File: config.mk
export PLATFORM = ihp-sg13g2
export DESIGN_NAME = tone_bank
export DESIGN_NICKNAME = d
export VERILOG_FILES = /design/src/rtl/tone_bank.sv
export SDC_FILE = /design/constraint.sdc
export NUM_CORES = 1
export LEC_CHECK = 0
export BUFFER_PORTS_ARGS = -buffer_cell sg13g2_buf_2
export CORE_UTILIZATION = 40
export CTS_CLUSTER_SIZE = 6
export DETAILED_ROUTE_END_ITERATION = 10
export GPL_TIMING_DRIVEN = 0
export RECOVER_POWER = 100
export SLEW_MARGIN = 20
export SYNTH_ARGS = -nofsm -noshare
export SYNTH_HDL_FRONTEND = slang
export SYNTH_SLANG_ARGS = --single-unit
File: constraint.sdc
create_clock -name clk -period 3.29 [get_ports clk]
set_input_delay 0.329 -clock clk [delete_from_list [all_inputs] [get_ports clk]]
set_output_delay 0.329 -clock clk [all_outputs]
set_load 0.005 [all_outputs]
File: src/rtl/tone_bank.sv
// tone_bank: bank of NUM_CH independent programmable clock dividers.
// Each channel emits a reload tick plus a square or pulse-train output.
module tone_bank #(
  parameter int NUM_CH    = 4,
  parameter int CNT_W     = 16,
  parameter int DEF_COUNT = 749,
  localparam int CH_W     = (NUM_CH > 1) ? $clog2(NUM_CH) : 1
) (
  input  logic              clk,
  input  logic              rst,
  input  logic [NUM_CH-1:0] en,
  input  logic [NUM_CH-1:0] mode,
  input  logic              wr_en,
  input  logic [CH_W-1:0]   wr_ch,
  input  logic [CNT_W-1:0]  wr_data,
  output logic [NUM_CH-1:0] tick,
  output logic [NUM_CH-1:0] wave_out
);

  localparam logic [CNT_W-1:0] DEF = CNT_W'(DEF_COUNT);

  for (genvar ch = 0; ch < NUM_CH; ch++) begin : g_ch
    logic [CNT_W-1:0] per_q;
    logic [CNT_W-1:0] cnt_q;
    logic             tick_q;
    logic             wave_q;
    logic             hit;

    // out-of-range channel numbers never match any channel
    assign hit = wr_en && (int'(wr_ch) == ch);

    always_ff @(posedge clk or posedge rst) begin
      if (rst) begin
        per_q  <= DEF;
        cnt_q  <= DEF;
        tick_q <= 1'b0;
        wave_q <= 1'b0;
      end else if (hit) begin
        per_q  <= wr_data;
        cnt_q  <= wr_data;
        tick_q <= 1'b0;
        if (!mode[ch]) wave_q <= 1'b0;
      end else if (!en[ch]) begin
        cnt_q  <= per_q;
        tick_q <= 1'b0;
        wave_q <= 1'b0;
      end else if (cnt_q == '0) begin
        cnt_q  <= per_q;
        tick_q <= 1'b1;
        wave_q <= mode[ch] ? ~wave_q : 1'b1;
      end else begin
        cnt_q  <= cnt_q - 1'b1;
        tick_q <= 1'b0;
        if (!mode[ch]) wave_q <= 1'b0;
      end
    end

    assign tick[ch]     = tick_q;
    assign wave_out[ch] = wave_q;
  end

endmodule
==> results of run 1 <==
routing by layer:
| layer | wire length, µm | GRT usage (%) | vias to the layer above |
|---|---|---|---|
| Metal5 | 0 | 0 | - |
| Metal2 | 14400 | 19.3 | 2961 |
| Metal1 | - | - | 3258 |
| Metal4 | 733 | 0 | 0 |
| Metal3 | 13500 | 13.7 | 117 |
final timing paths:
kind,start,to,slack [ns],depth (start not counted)
setup / recovery,g_ch[0].cnt_q[0]$_DFF_PP1_,g_ch[0].cnt_q[14]$_DFF_PP0_,0.94,9
hold / removal,wr_data[4],g_ch[2].cnt_q[4]$_DFF_PP0_,0.15,3
setup reg to reg,g_ch[0].cnt_q[0]$_DFF_PP1_,g_ch[0].cnt_q[14]$_DFF_PP0_,0.94,9
hold reg to reg,g_ch[1].per_q[11]$_DFFE_PP0P_,g_ch[1].per_q[11]$_DFFE_PP0P_,0.28,2
max in group asynchronous,rst,g_ch[1].tick_q$_DFF_PP0_,2.12,6
min in group asynchronous,rst,g_ch[0].per_q[1]$_DFFE_PP0P_,0.38,3
layout make-up:
| type | count | area (µm²) | area share [%] |
|---|---|---|---|
| repair buffers | 93 | 719 | 4.65 |
| multi-input cells | 580 | 5790 | 37.5 |
| flip-flops and latches | 136 | 6660 | 43.1 |
| inverters | 43 | 234 | 1.52 |
| clock buffers | 49 | 1500 | 9.74 |
| clock inverters | 8 | 43.5 | 0.282 |
| plain buffers | 64 | 490 | 3.17 |
metrics by stage:
stage / setup TNS [ns] / total power (µW) / hold slack [ns] / cells / util (%)
global placement: -77.10 / 3160 / 0.274 / 856 / 42.1
global route: 0 / 5390 / 0.116 / 973 / 47.8
finish: 0 / 5220 / 0.147 / 973 / 47.8
CTS: 0 / 5230 / 0.126 / 973 / 48.3
detailed placement: 0 / 3170 / 0.277 / 916 / 43.5
floorplan: 0 / 3030 / 0.262 / 823 / -
sequential cells by signal, indices dropped and copies added, names as in the netlist:
register,flops
g_ch.wave_q,4
g_ch.per_q,64
g_ch.tick_q,4
g_ch.cnt_q,64
kinds of logic after synthesis:
| group | Yosys count |
|---|---|
| and+or+nand+nor | 373 |
| AOI/OAI and AO/OA | 164 |
| muxes | 5 |
| xor gates and xnor gates | 38 |
| DFF | 136 |
| buffers and inverters | 107 |
cell usage after synthesis, types with 4 or more instances:
master	n	area share [%]
a221oi_1	23	2.5
nor3_1	24	1.6
dfrbpq_1	136	50
a21o_1	24	2.3
or4_1	6	0.65
buf_2	9	0.61
buf_1	48	2.6
nand2b_1	36	2.5
nand4_1	17	1.4
a21oi_1	40	2.7
and3_1	7	0.67
nor2_1	50	2.7
mux2_1	5	0.68
or2_1	15	1.0
buf_4	5	0.54
xor2_1	12	1.3
o21ai_1	61	4.2
nand3b_1	10	0.95
xnor2_1	26	2.8
nor4_2	5	0.82
nand2_1	94	5.1
inv_1	43	1.8
or3_1	23	2.2
nor2b_1	7	0.48
nand3_1	29	2.0
and2_1	20	1.4
nor4_1	24	2.0
a22oi_1	12	0.98
a21oi_2	4	0.44
power groups by stage:
stage | Clock (µW) | Sequential [µW] | Combinational (µW)
after floorplan | 0 | 2670 | 367
after global placement | 0 | 2700 | 462
after detailed placement | 0 | 2680 | 485
after CTS | 2070 | 2670 | 492
after global routing | 2160 | 2680 | 549
final | 2070 | 2660 | 490
cells in the final DEF, fill, tap and decap left out, types with 2 or more instances in the layout:
cell type,count
buf_16,16
buf_2,25
nand2b_1,36
a21o_1,24
buf_1,129
nand4_1,17
a221oi_1,23
nor3_1,24
xor2_1,12
and4_1,3
nand3_1,29
mux2_1,5
and3_1,7
xnor2_1,26
or4_1,6
dfrbpq_1,136
a21oi_1,43
and2_1,20
or3_1,23
nor2b_1,7
nor2_1,50
inv_1,51
nand2_1,94
nor4_1,28
buf_8,33
or2_1,15
dlygate4sd2_1,2
o21ai_1,61
a22oi_1,12
nand3b_1,10
worst min-delay path: cells and delay by family:
| family | cells | cell delay (ns) |
|---|---|---|
| AND/OR/NAND/NOR | 1 | 0.05 |
| AO/OA/AOI/OAI | 1 | 0.04 |
| buffers and inverters | 1 | 0.07 |
==> results_dict.tcl, run 1 <==
set metrics [dict create \
    cts_resized 0 \
    areaGrowthSynthToFinish_pct 16.0 \
    power_switching_uw 995 \
    critPathMostFrequentCell "buf_1" \
    place_area_mm2 0.0141 \
    switching_share_pct 19.1 \
    cp.arrival_ns 2.60 \
    synth_compound_area_share_pct 13.1 \
    path_max_fanout 8 \
    period_needed_ns 2.35 \
    timing.final.crit_share_pct 71.6 \
    grt_start_max_net_pins 17 \
    synth-seq-cells 136 \
    violations "fanout limit" \
    overflow 0 \
    slowest_delay_ns 0.56 \
    comb_power_share_pct 9.4 \
    cts_num_sinks 136 \
    synth.net_count 852 \
    dieArea_mm2 0.0473 \
    drc_errors 0 \
    crit_chain "nand3b_1, buf_1, nor4_1, nand3_1, buf_1, dlygate4sd3_1, buf_1, o21ai_1, o21ai_1" \
    fmax_mhz 425 \
    synth-main-ff-cell "dfrbpq_1" \
    setup_slack_ns 0.936 \
    track_usage_pct 8.12 \
    wl_per_cell_um 29.4 \
    syn_inst 823 \
    ctsHoldBuffers 0 \
    crit_type "reg2reg" \
    endpoint_kind "flip-flop" \
    vias_per_cell 6.51 \
    grt_pass1_vias 6557 \
    clock_path_buffers 3 \
    hpwlAfterDp_um 20900 \
    taps 0 \
    insertion_delay_ns 0.38 \
    crit_path_start_kind "flip-flop" \
    clkTransAtPathRegs_ns 0.03 \
    max_slew_margin_pct 73.9 \
    rsz0062_at_grt "false" \
    p_int_uw 4230 \
    antenna_cells 0 \
    worst_ep_required_time_ns 3.54 \
    p_leak_uw 1.14 \
    post-place-ws_ns 1.50 \
    crit_family "buffers and inverters" \
    ant_nets 0 \
    tightest_slew_ns 0.656 \
    hold_viol_final 0 \
    syn_area_mm2 0.0133 \
    cts_buffers 49 \
    yosys_warnings 1 \
    p_per_area_mw_per_mm2 338 \
    antenna_found_initial 0 \
    skew_ns 0.0147 \
    path_buf_inv 4 \
    vias 6336 \
    start_util_pct 41.2 \
    status "complete, but fails checks" \
    cts_tree "done" \
    final_area_mm2 0.0154 \
    ir_drop_mv 5.95 \
    cts_root_buf "buf_8" \
    core_mm2 0.0323 \
    rows 47 \
    setup_viol 0 \
    ys_seq_area_share_pct 50.0 \
    grt_pass1_wl_um 44200 \
    p_clk_share_pct 39.6 \
    muxShareOfSynthArea_pct 0.681 \
    slew_violations 0 \
    crit_path_top_delay_cell "nor4_1" \
    drv_fanout 1 \
    seqPwrFrac_pct 51.0 \
    synth-simple-area-share_pct 26.0 \
    nets 996 \
    die_w_um 217 \
    place_congestion 0.482 \
    die_h_um 217 \
    design.portCount 37 \
    syn_avg_cell_area_um2 16.2 \
    postCtsSetupBuffers 0 \
    drt-total-wl_um 28600 \
    drive_gt1_share_pct 8.12 \
    synth_comb_area_leader "simple AND/OR/NAND/NOR gates" \
    hold_class "in2reg" \
    htreeDepth 5 \
    yosysUniqueCellTypes 35 \
    fillCellCount 1920 \
    drtIter0Drc 299 \
    io_buffer_count 33 \
    maxCapViolCount 0 \
    synth_xor_area_share_pct 4.14 \
    drt-pass1-iter-count 5 \
]
No activity file was read; power rests on OpenSTA's default activity.
==> run 2, diff against run 1 <==
==> constraint.sdc (replaced) <==
create_clock -name clk -period 2.1 [get_ports clk]
set_input_delay 0.21 -clock clk [delete_from_list [all_inputs] [get_ports clk]]
set_output_delay 0.21 -clock clk [all_outputs]
set_load 0.005 [all_outputs]
==> run 2 against run 1 <==
Against the previous run: cell area grew 0.29%; fmax grew 28%; critical path type unchanged; sequential share of layout area shrank 0.13 points; the run still ends with fanout limit unresolved; non-clock buffer count is the same; sequential cell count is the same; clock skew shrank 0.0069 ns.
==> results_dict.tcl, run 2 (synthesized netlist as in run 1, its figures left out) <==
set metrics [dict create \
    status "complete, but fails checks" \
    violations "fanout limit" \
    reg2reg_depth 9 \
    fmax_mhz 546 \
    cts_resized 0 \
    grt_pass1_wl_um 44000 \
    overflow 0 \
    worst_ep_required_time_ns 2.34 \
    cts_num_sinks 136 \
    core_mm2 0.0323 \
    wl_metal4_um 917 \
    taps 0 \
    drt-pass1-iter-count 4 \
    metal2Wirelength_um 14600 \
    reg.largest.list "g_ch.cnt_q (64), g_ch.per_q (64)" \
    dieArea_mm2 0.0473 \
    die_h_um 217 \
    postCtsSetupBuffers 0 \
    hold_path.startpoint "wr_data[4]" \
    tightest_slew_ns 0.440 \
    drv_fanout 1 \
    period_needed_ns 1.83 \
    place_congestion 0.483 \
    nets 996 \
    layout_common_cells "dfrbpq_1, buf_1, nand2_1" \
    clkTransAtPathRegs_ns 0.03 \
    skew_ns 0.00772 \
    hold_class "in2reg" \
    start_util_pct 41.2 \
    areaGrowthSynthToFinish_pct 16.3 \
    setup_viol 0 \
    vias_per_cell 6.63 \
    place_area_mm2 0.0141 \
    hold_viol_final 0 \
    maxCapViolCount 0 \
    p_per_area_mw_per_mm2 528 \
    crit_path_start_kind "flip-flop" \
    final_common_cell "dfrbpq_1" \
    hpwlAfterDp_um 21100 \
    ir_drop_mv 5.34 \
    slew_violations 0 \
    htreeDepth 5 \
    clock_path_buffers 3 \
    min_path_cells 3 \
    grt_pass1_vias 6394 \
    track_usage_pct 8.13 \
    endpoint_kind "flip-flop" \
    antenna_found_initial 0 \
    max_slew_margin_pct 82.5 \
    grt_start_max_net_pins 17 \
    path_max_fanout 8 \
    r2r-end "g_ch[2].cnt_q[10]$_DFF_PP0_" \
    r2r_slack_ns 0.27 \
    antenna_cells 0 \
    drtIter0Drc 325 \
    rsz0062_at_grt "false" \
    p_leak_uw 1.15 \
    cts_tree "done" \
    metal3_wirelength_um 13300 \
    ant_nets 0 \
    rows 47 \
    timing.final.crit_share_pct 87.3 \
    drc_errors 0 \
    top_layer_used "Metal5" \
    drive_gt1_share_pct 8.43 \
    final_area_mm2 0.0155 \
    fin_setup_tns_ns 0 \
    wl_per_cell_um 29.7 \
    ctsHoldBuffers 0 \
    insertion_delay_ns 0.37 \
    cts_root_buf "buf_8" \
    min_to "g_ch[2].cnt_q[4]$_DFF_PP0_" \
    io_buffer_count 33 \
    cp.arrival_ns 2.07 \
    reg2reg_from "g_ch[2].cnt_q[9]$_DFF_PP1_" \
    cts_buffers 49 \
    crit_type "reg2reg" \
    total_power_uw 8170 \
    drt-total-wl_um 28900 \
    design.portCount 37 \
    die_w_um 217 \
    vias 6452 \
]
## run 2: cell types whose count changed in the layout (fill, tap and decap cells not counted), sizes merged
cell and change:
buf +2, dlygate4sd2 -1, dlygate4sd3 -1
## run 2: worst max path at each step
stage                               startpoint                            to  slack, ns  cells past startpoint
floorplan                                  rst    g_ch[0].cnt_q[0]$_DFF_PP1_       0.49                      1
global placement                           rst      g_ch[2].tick_q$_DFF_PP0_      -0.11                      2
detailed placement                       wr_en  g_ch[2].per_q[1]$_DFFE_PP0P_       0.40                      9
CTS                 g_ch[2].cnt_q[9]$_DFF_PP1_   g_ch[2].cnt_q[10]$_DFF_PP0_       0.48                      9
global route        g_ch[2].cnt_q[9]$_DFF_PP1_   g_ch[2].cnt_q[10]$_DFF_PP0_       0.17                      9
finish              g_ch[2].cnt_q[9]$_DFF_PP1_   g_ch[2].cnt_q[10]$_DFF_PP0_       0.27                      9
## run 2: routing by layer
layer,track usage (%),up-vias
Metal5,0,-
Metal4,0,6
Metal3,13.6,142
Metal1,-,3258
Metal2,19.5,3046
## run 2: cell type report
type	instances	area, µm²
Fill cell	1883	16800
Clock buffer	49	1500
Buffer	64	524
Sequential cell	136	6660
Multi-Input combinational cell	580	5800
Timing Repair Buffer	93	719
Clock inverter	8	43.5
Inverter	43	234
## run 2: critical path, cell delays in order, from the launching register on
cell and delay [ns]:
dfrbpq_1 0.20, nand2b_1 0.14, nor4_1 0.40, nand3_1 0.17, buf_4 0.11, buf_1 0.17, buf_4 0.13, buf_1 0.15
a221oi_1 0.17, a221oi_1 0.06
## run 2: where the power goes
part           internal, µW  total, µW  switching, µW
sequential             4010       4170            164
combinational           342        770            428
clock                  2270       3230            960
## run 2: per-stage QoR
step / cells / setup WS, ns / hold slack, ns / util [%]
final: 973 / 0.267 / 0.0459 / 47.9
after global routing: 973 / 0.168 / 0.0259 / 47.9
after CTS: 973 / 0.481 / 0.0272 / 48.3
after detailed placement: 916 / 0.395 / 0.277 / 43.5
after global placement: 856 / -0.108 / 0.274 / 42.1
after floorplan: 823 / 0.495 / 0.262 / -
==> run 3, diff against run 2 <==
--- a/config.mk
+++ b/config.mk
@@ -10,6 +10,7 @@
 export CTS_CLUSTER_SIZE = 6
 export DETAILED_ROUTE_END_ITERATION = 10
 export GPL_TIMING_DRIVEN = 0
+export PLACE_DENSITY = 0.66
 export RECOVER_POWER = 100
 export SLEW_MARGIN = 20
 export SYNTH_ARGS = -nofsm -noshare
==> run 3 against run 2 <==
Against the previous run: the run still ends with fanout limit unresolved; first-iteration DRC count is 13% higher; clock power hardly changed; fmax increased by 4.1%; largest cell class unchanged.
==> results_dict.tcl, run 3 (synthesized netlist as in run 1, its figures left out) <==
set metrics [dict create \
    setup_viol 0 \
    critPathMostFrequentCell "buf_1" \
    reg.largest.list "g_ch.cnt_q (64), g_ch.per_q (64)" \
    violations "fanout limit" \
    fmax_mhz 568 \
    antenna_cells 0 \
    dieArea_mm2 0.0473 \
    fin_setup_tns_ns 0 \
    tightest_slew_ns 0.396 \
    endpoint_kind "flip-flop" \
    crit_path_start "g_ch[2].cnt_q[0]$_DFF_PP1_" \
    cts_buffers 49 \
    hpwlAfterDp_um 21000 \
    slew_violations 0 \
    drtIter0Drc 366 \
    top_layer_used "Metal5" \
    grt_pass1_vias 6591 \
    timing.final.crit_share_pct 83.9 \
    die_h_um 217 \
    drc_errors 0 \
    start_util_pct 41.2 \
    design.portCount 37 \
    rows 47 \
    cp.depth 9 \
    status "complete, but fails checks" \
    crit_family "buffers and inverters" \
    place_congestion 0.478 \
    r2r_slack_ns 0.34 \
    reg2reg_from "g_ch[2].cnt_q[0]$_DFF_PP1_" \
    antenna_found_initial 0 \
    p_per_area_mw_per_mm2 529 \
    layout_common_cells "dfrbpq_1, buf_1, nand2_1" \
    metal3_wirelength_um 13300 \
    ir_drop_mv 7.82 \
    drt-total-wl_um 29000 \
    period_needed_ns 1.76 \
    drt-pass1-iter-count 5 \
    rsz0062_at_grt "false" \
    r2r-end "g_ch[2].cnt_q[1]$_DFF_PP0_" \
    final_common_cell "dfrbpq_1" \
    slowest_delay_ns 0.26 \
    cp.arrival_ns 2.01 \
    clock_path_buffers 3 \
    areaGrowthSynthToFinish_pct 16.3 \
    grt_pass1_wl_um 44500 \
    vias 6407 \
    maxCapViolCount 0 \
    ctsHoldBuffers 0 \
    reg2reg_depth 9 \
    max_slew_margin_pct 84.2 \
    hold_class "in2reg" \
    skew_ns 0.00681 \
    metal2Wirelength_um 14700 \
    fillCellCount 1935 \
    drive_gt1_share_pct 8.43 \
    crit_end "g_ch[2].cnt_q[1]$_DFF_PP0_" \
    drv_fanout 1 \
    overflow 0 \
    postCtsSetupBuffers 0 \
    io_buffer_count 33 \
    wl_per_cell_um 29.8 \
    die_w_um 217 \
    insertion_delay_ns 0.37 \
    grt_start_max_net_pins 17 \
    cts_resized 0 \
    cts_num_sinks 136 \
    crit_path_start_kind "flip-flop" \
    hold_viol_final 0 \
    path_buf_inv 4 \
    p_leak_uw 1.13 \
    crit_type "reg2reg" \
    ant_nets 0 \
    total_power_uw 8200 \
    track_usage_pct 8.25 \
    clkTransAtPathRegs_ns 0.03 \
    cts_root_buf "buf_8" \
    core_mm2 0.0323 \
    worst_ep_required_time_ns 2.35 \
    htreeDepth 5 \
    crit_path_top_delay_cell "dlygate4sd2_1" \
    path_max_fanout 8 \
    vias_per_cell 6.58 \
    cts_tree "done" \
    crit_chain "nand2b_1, nor2_1, nand3_1, dlygate4sd2_1, buf_1, buf_4, buf_1, a221oi_1, nor3_1" \
    nets 996 \
    taps 0 \
    wl_metal4_um 911 \
]
[run 3: cell types whose count changed in the layout (fill, tap and decap cells not counted)]
cell / before / now
a21oi_1: 43 / 42
a21oi_2: 1 / 2
buf_1: 129 / 130
buf_4: 2 / 1
nor2_1: 50 / 51
nor2_2: 1 / 0
nor4_1: 27 / 26
nor4_2: 2 / 3
[run 3: stage by stage]
stage | setup slack (ns) | utilization [%] | area [µm²] | hold slack (ns) | std cells
6_report | 0.339 | 47.9 | 15500 | 0.0436 | 973
5_1_grt | 0.181 | 47.9 | 15500 | 0.0199 | 973
4_1_cts | 0.484 | 48.3 | 15600 | 0.0201 | 973
3_5_place_dp | 0.393 | 43.5 | 14100 | 0.280 | 916
3_3_place_gp | -0.105 | 42.1 | 13600 | 0.272 | 856
2_1_floorplan | 0.495 | - | 13300 | 0.262 | 823
[run 3: worst min-delay path by stage]
stage	to	depth (start not counted)	startpoint	slack, ns
detailed placement	g_ch[3].per_q[2]$_DFFE_PP1P_	2	g_ch[3].per_q[2]$_DFFE_PP1P_	0.28
global route	g_ch[3].per_q[11]$_DFFE_PP0P_	2	wr_data[11]	0.02
floorplan	g_ch[2].per_q[10]$_DFFE_PP0P_	2	g_ch[2].per_q[10]$_DFFE_PP0P_	0.26
CTS	g_ch[2].cnt_q[4]$_DFF_PP0_	3	wr_data[4]	0.02
global placement	g_ch[3].per_q[2]$_DFFE_PP1P_	2	g_ch[3].per_q[2]$_DFFE_PP1P_	0.27
finish	g_ch[2].cnt_q[4]$_DFF_PP0_	3	wr_data[4]	0.04
[run 3: power by group]
part,switching (µW),internal (µW),total (µW)
combinational,435,342,777
sequential,166,4010,4180
clock,980,2270,3250
total,1580,6620,8200
[run 3: worst reg2reg max path, stage delays in order (launching register included)]
cell and delay (ns):
dfrbpq_1 0.22, nand2b_1 0.16, nor2_1 0.23, nand3_1 0.11, dlygate4sd2_1 0.26, buf_1 0.17
buf_4 0.13, buf_1 0.14, a221oi_1 0.16, nor3_1 0.07
[run 3: final cells by class]
cell class | instances | area, µm² | share of cell area, %
Sequential cell | 136 | 6660 | 43.0
Multi-Input combinational cell | 580 | 5820 | 37.5
Clock buffer | 49 | 1500 | 9.71
Timing Repair Buffer | 93 | 719 | 4.64
Buffer | 64 | 517 | 3.34
Inverter | 43 | 234 | 1.51
Clock inverter | 8 | 43.5 | 0.281
[run 3: layer usage]
metal / GRT usage (%) / vias to the layer above
Metal1: - / 3261
Metal2: 20.1 / 2996
Metal3: 13.5 / 146
Metal4: 0 / 4
Metal5: 0 / -
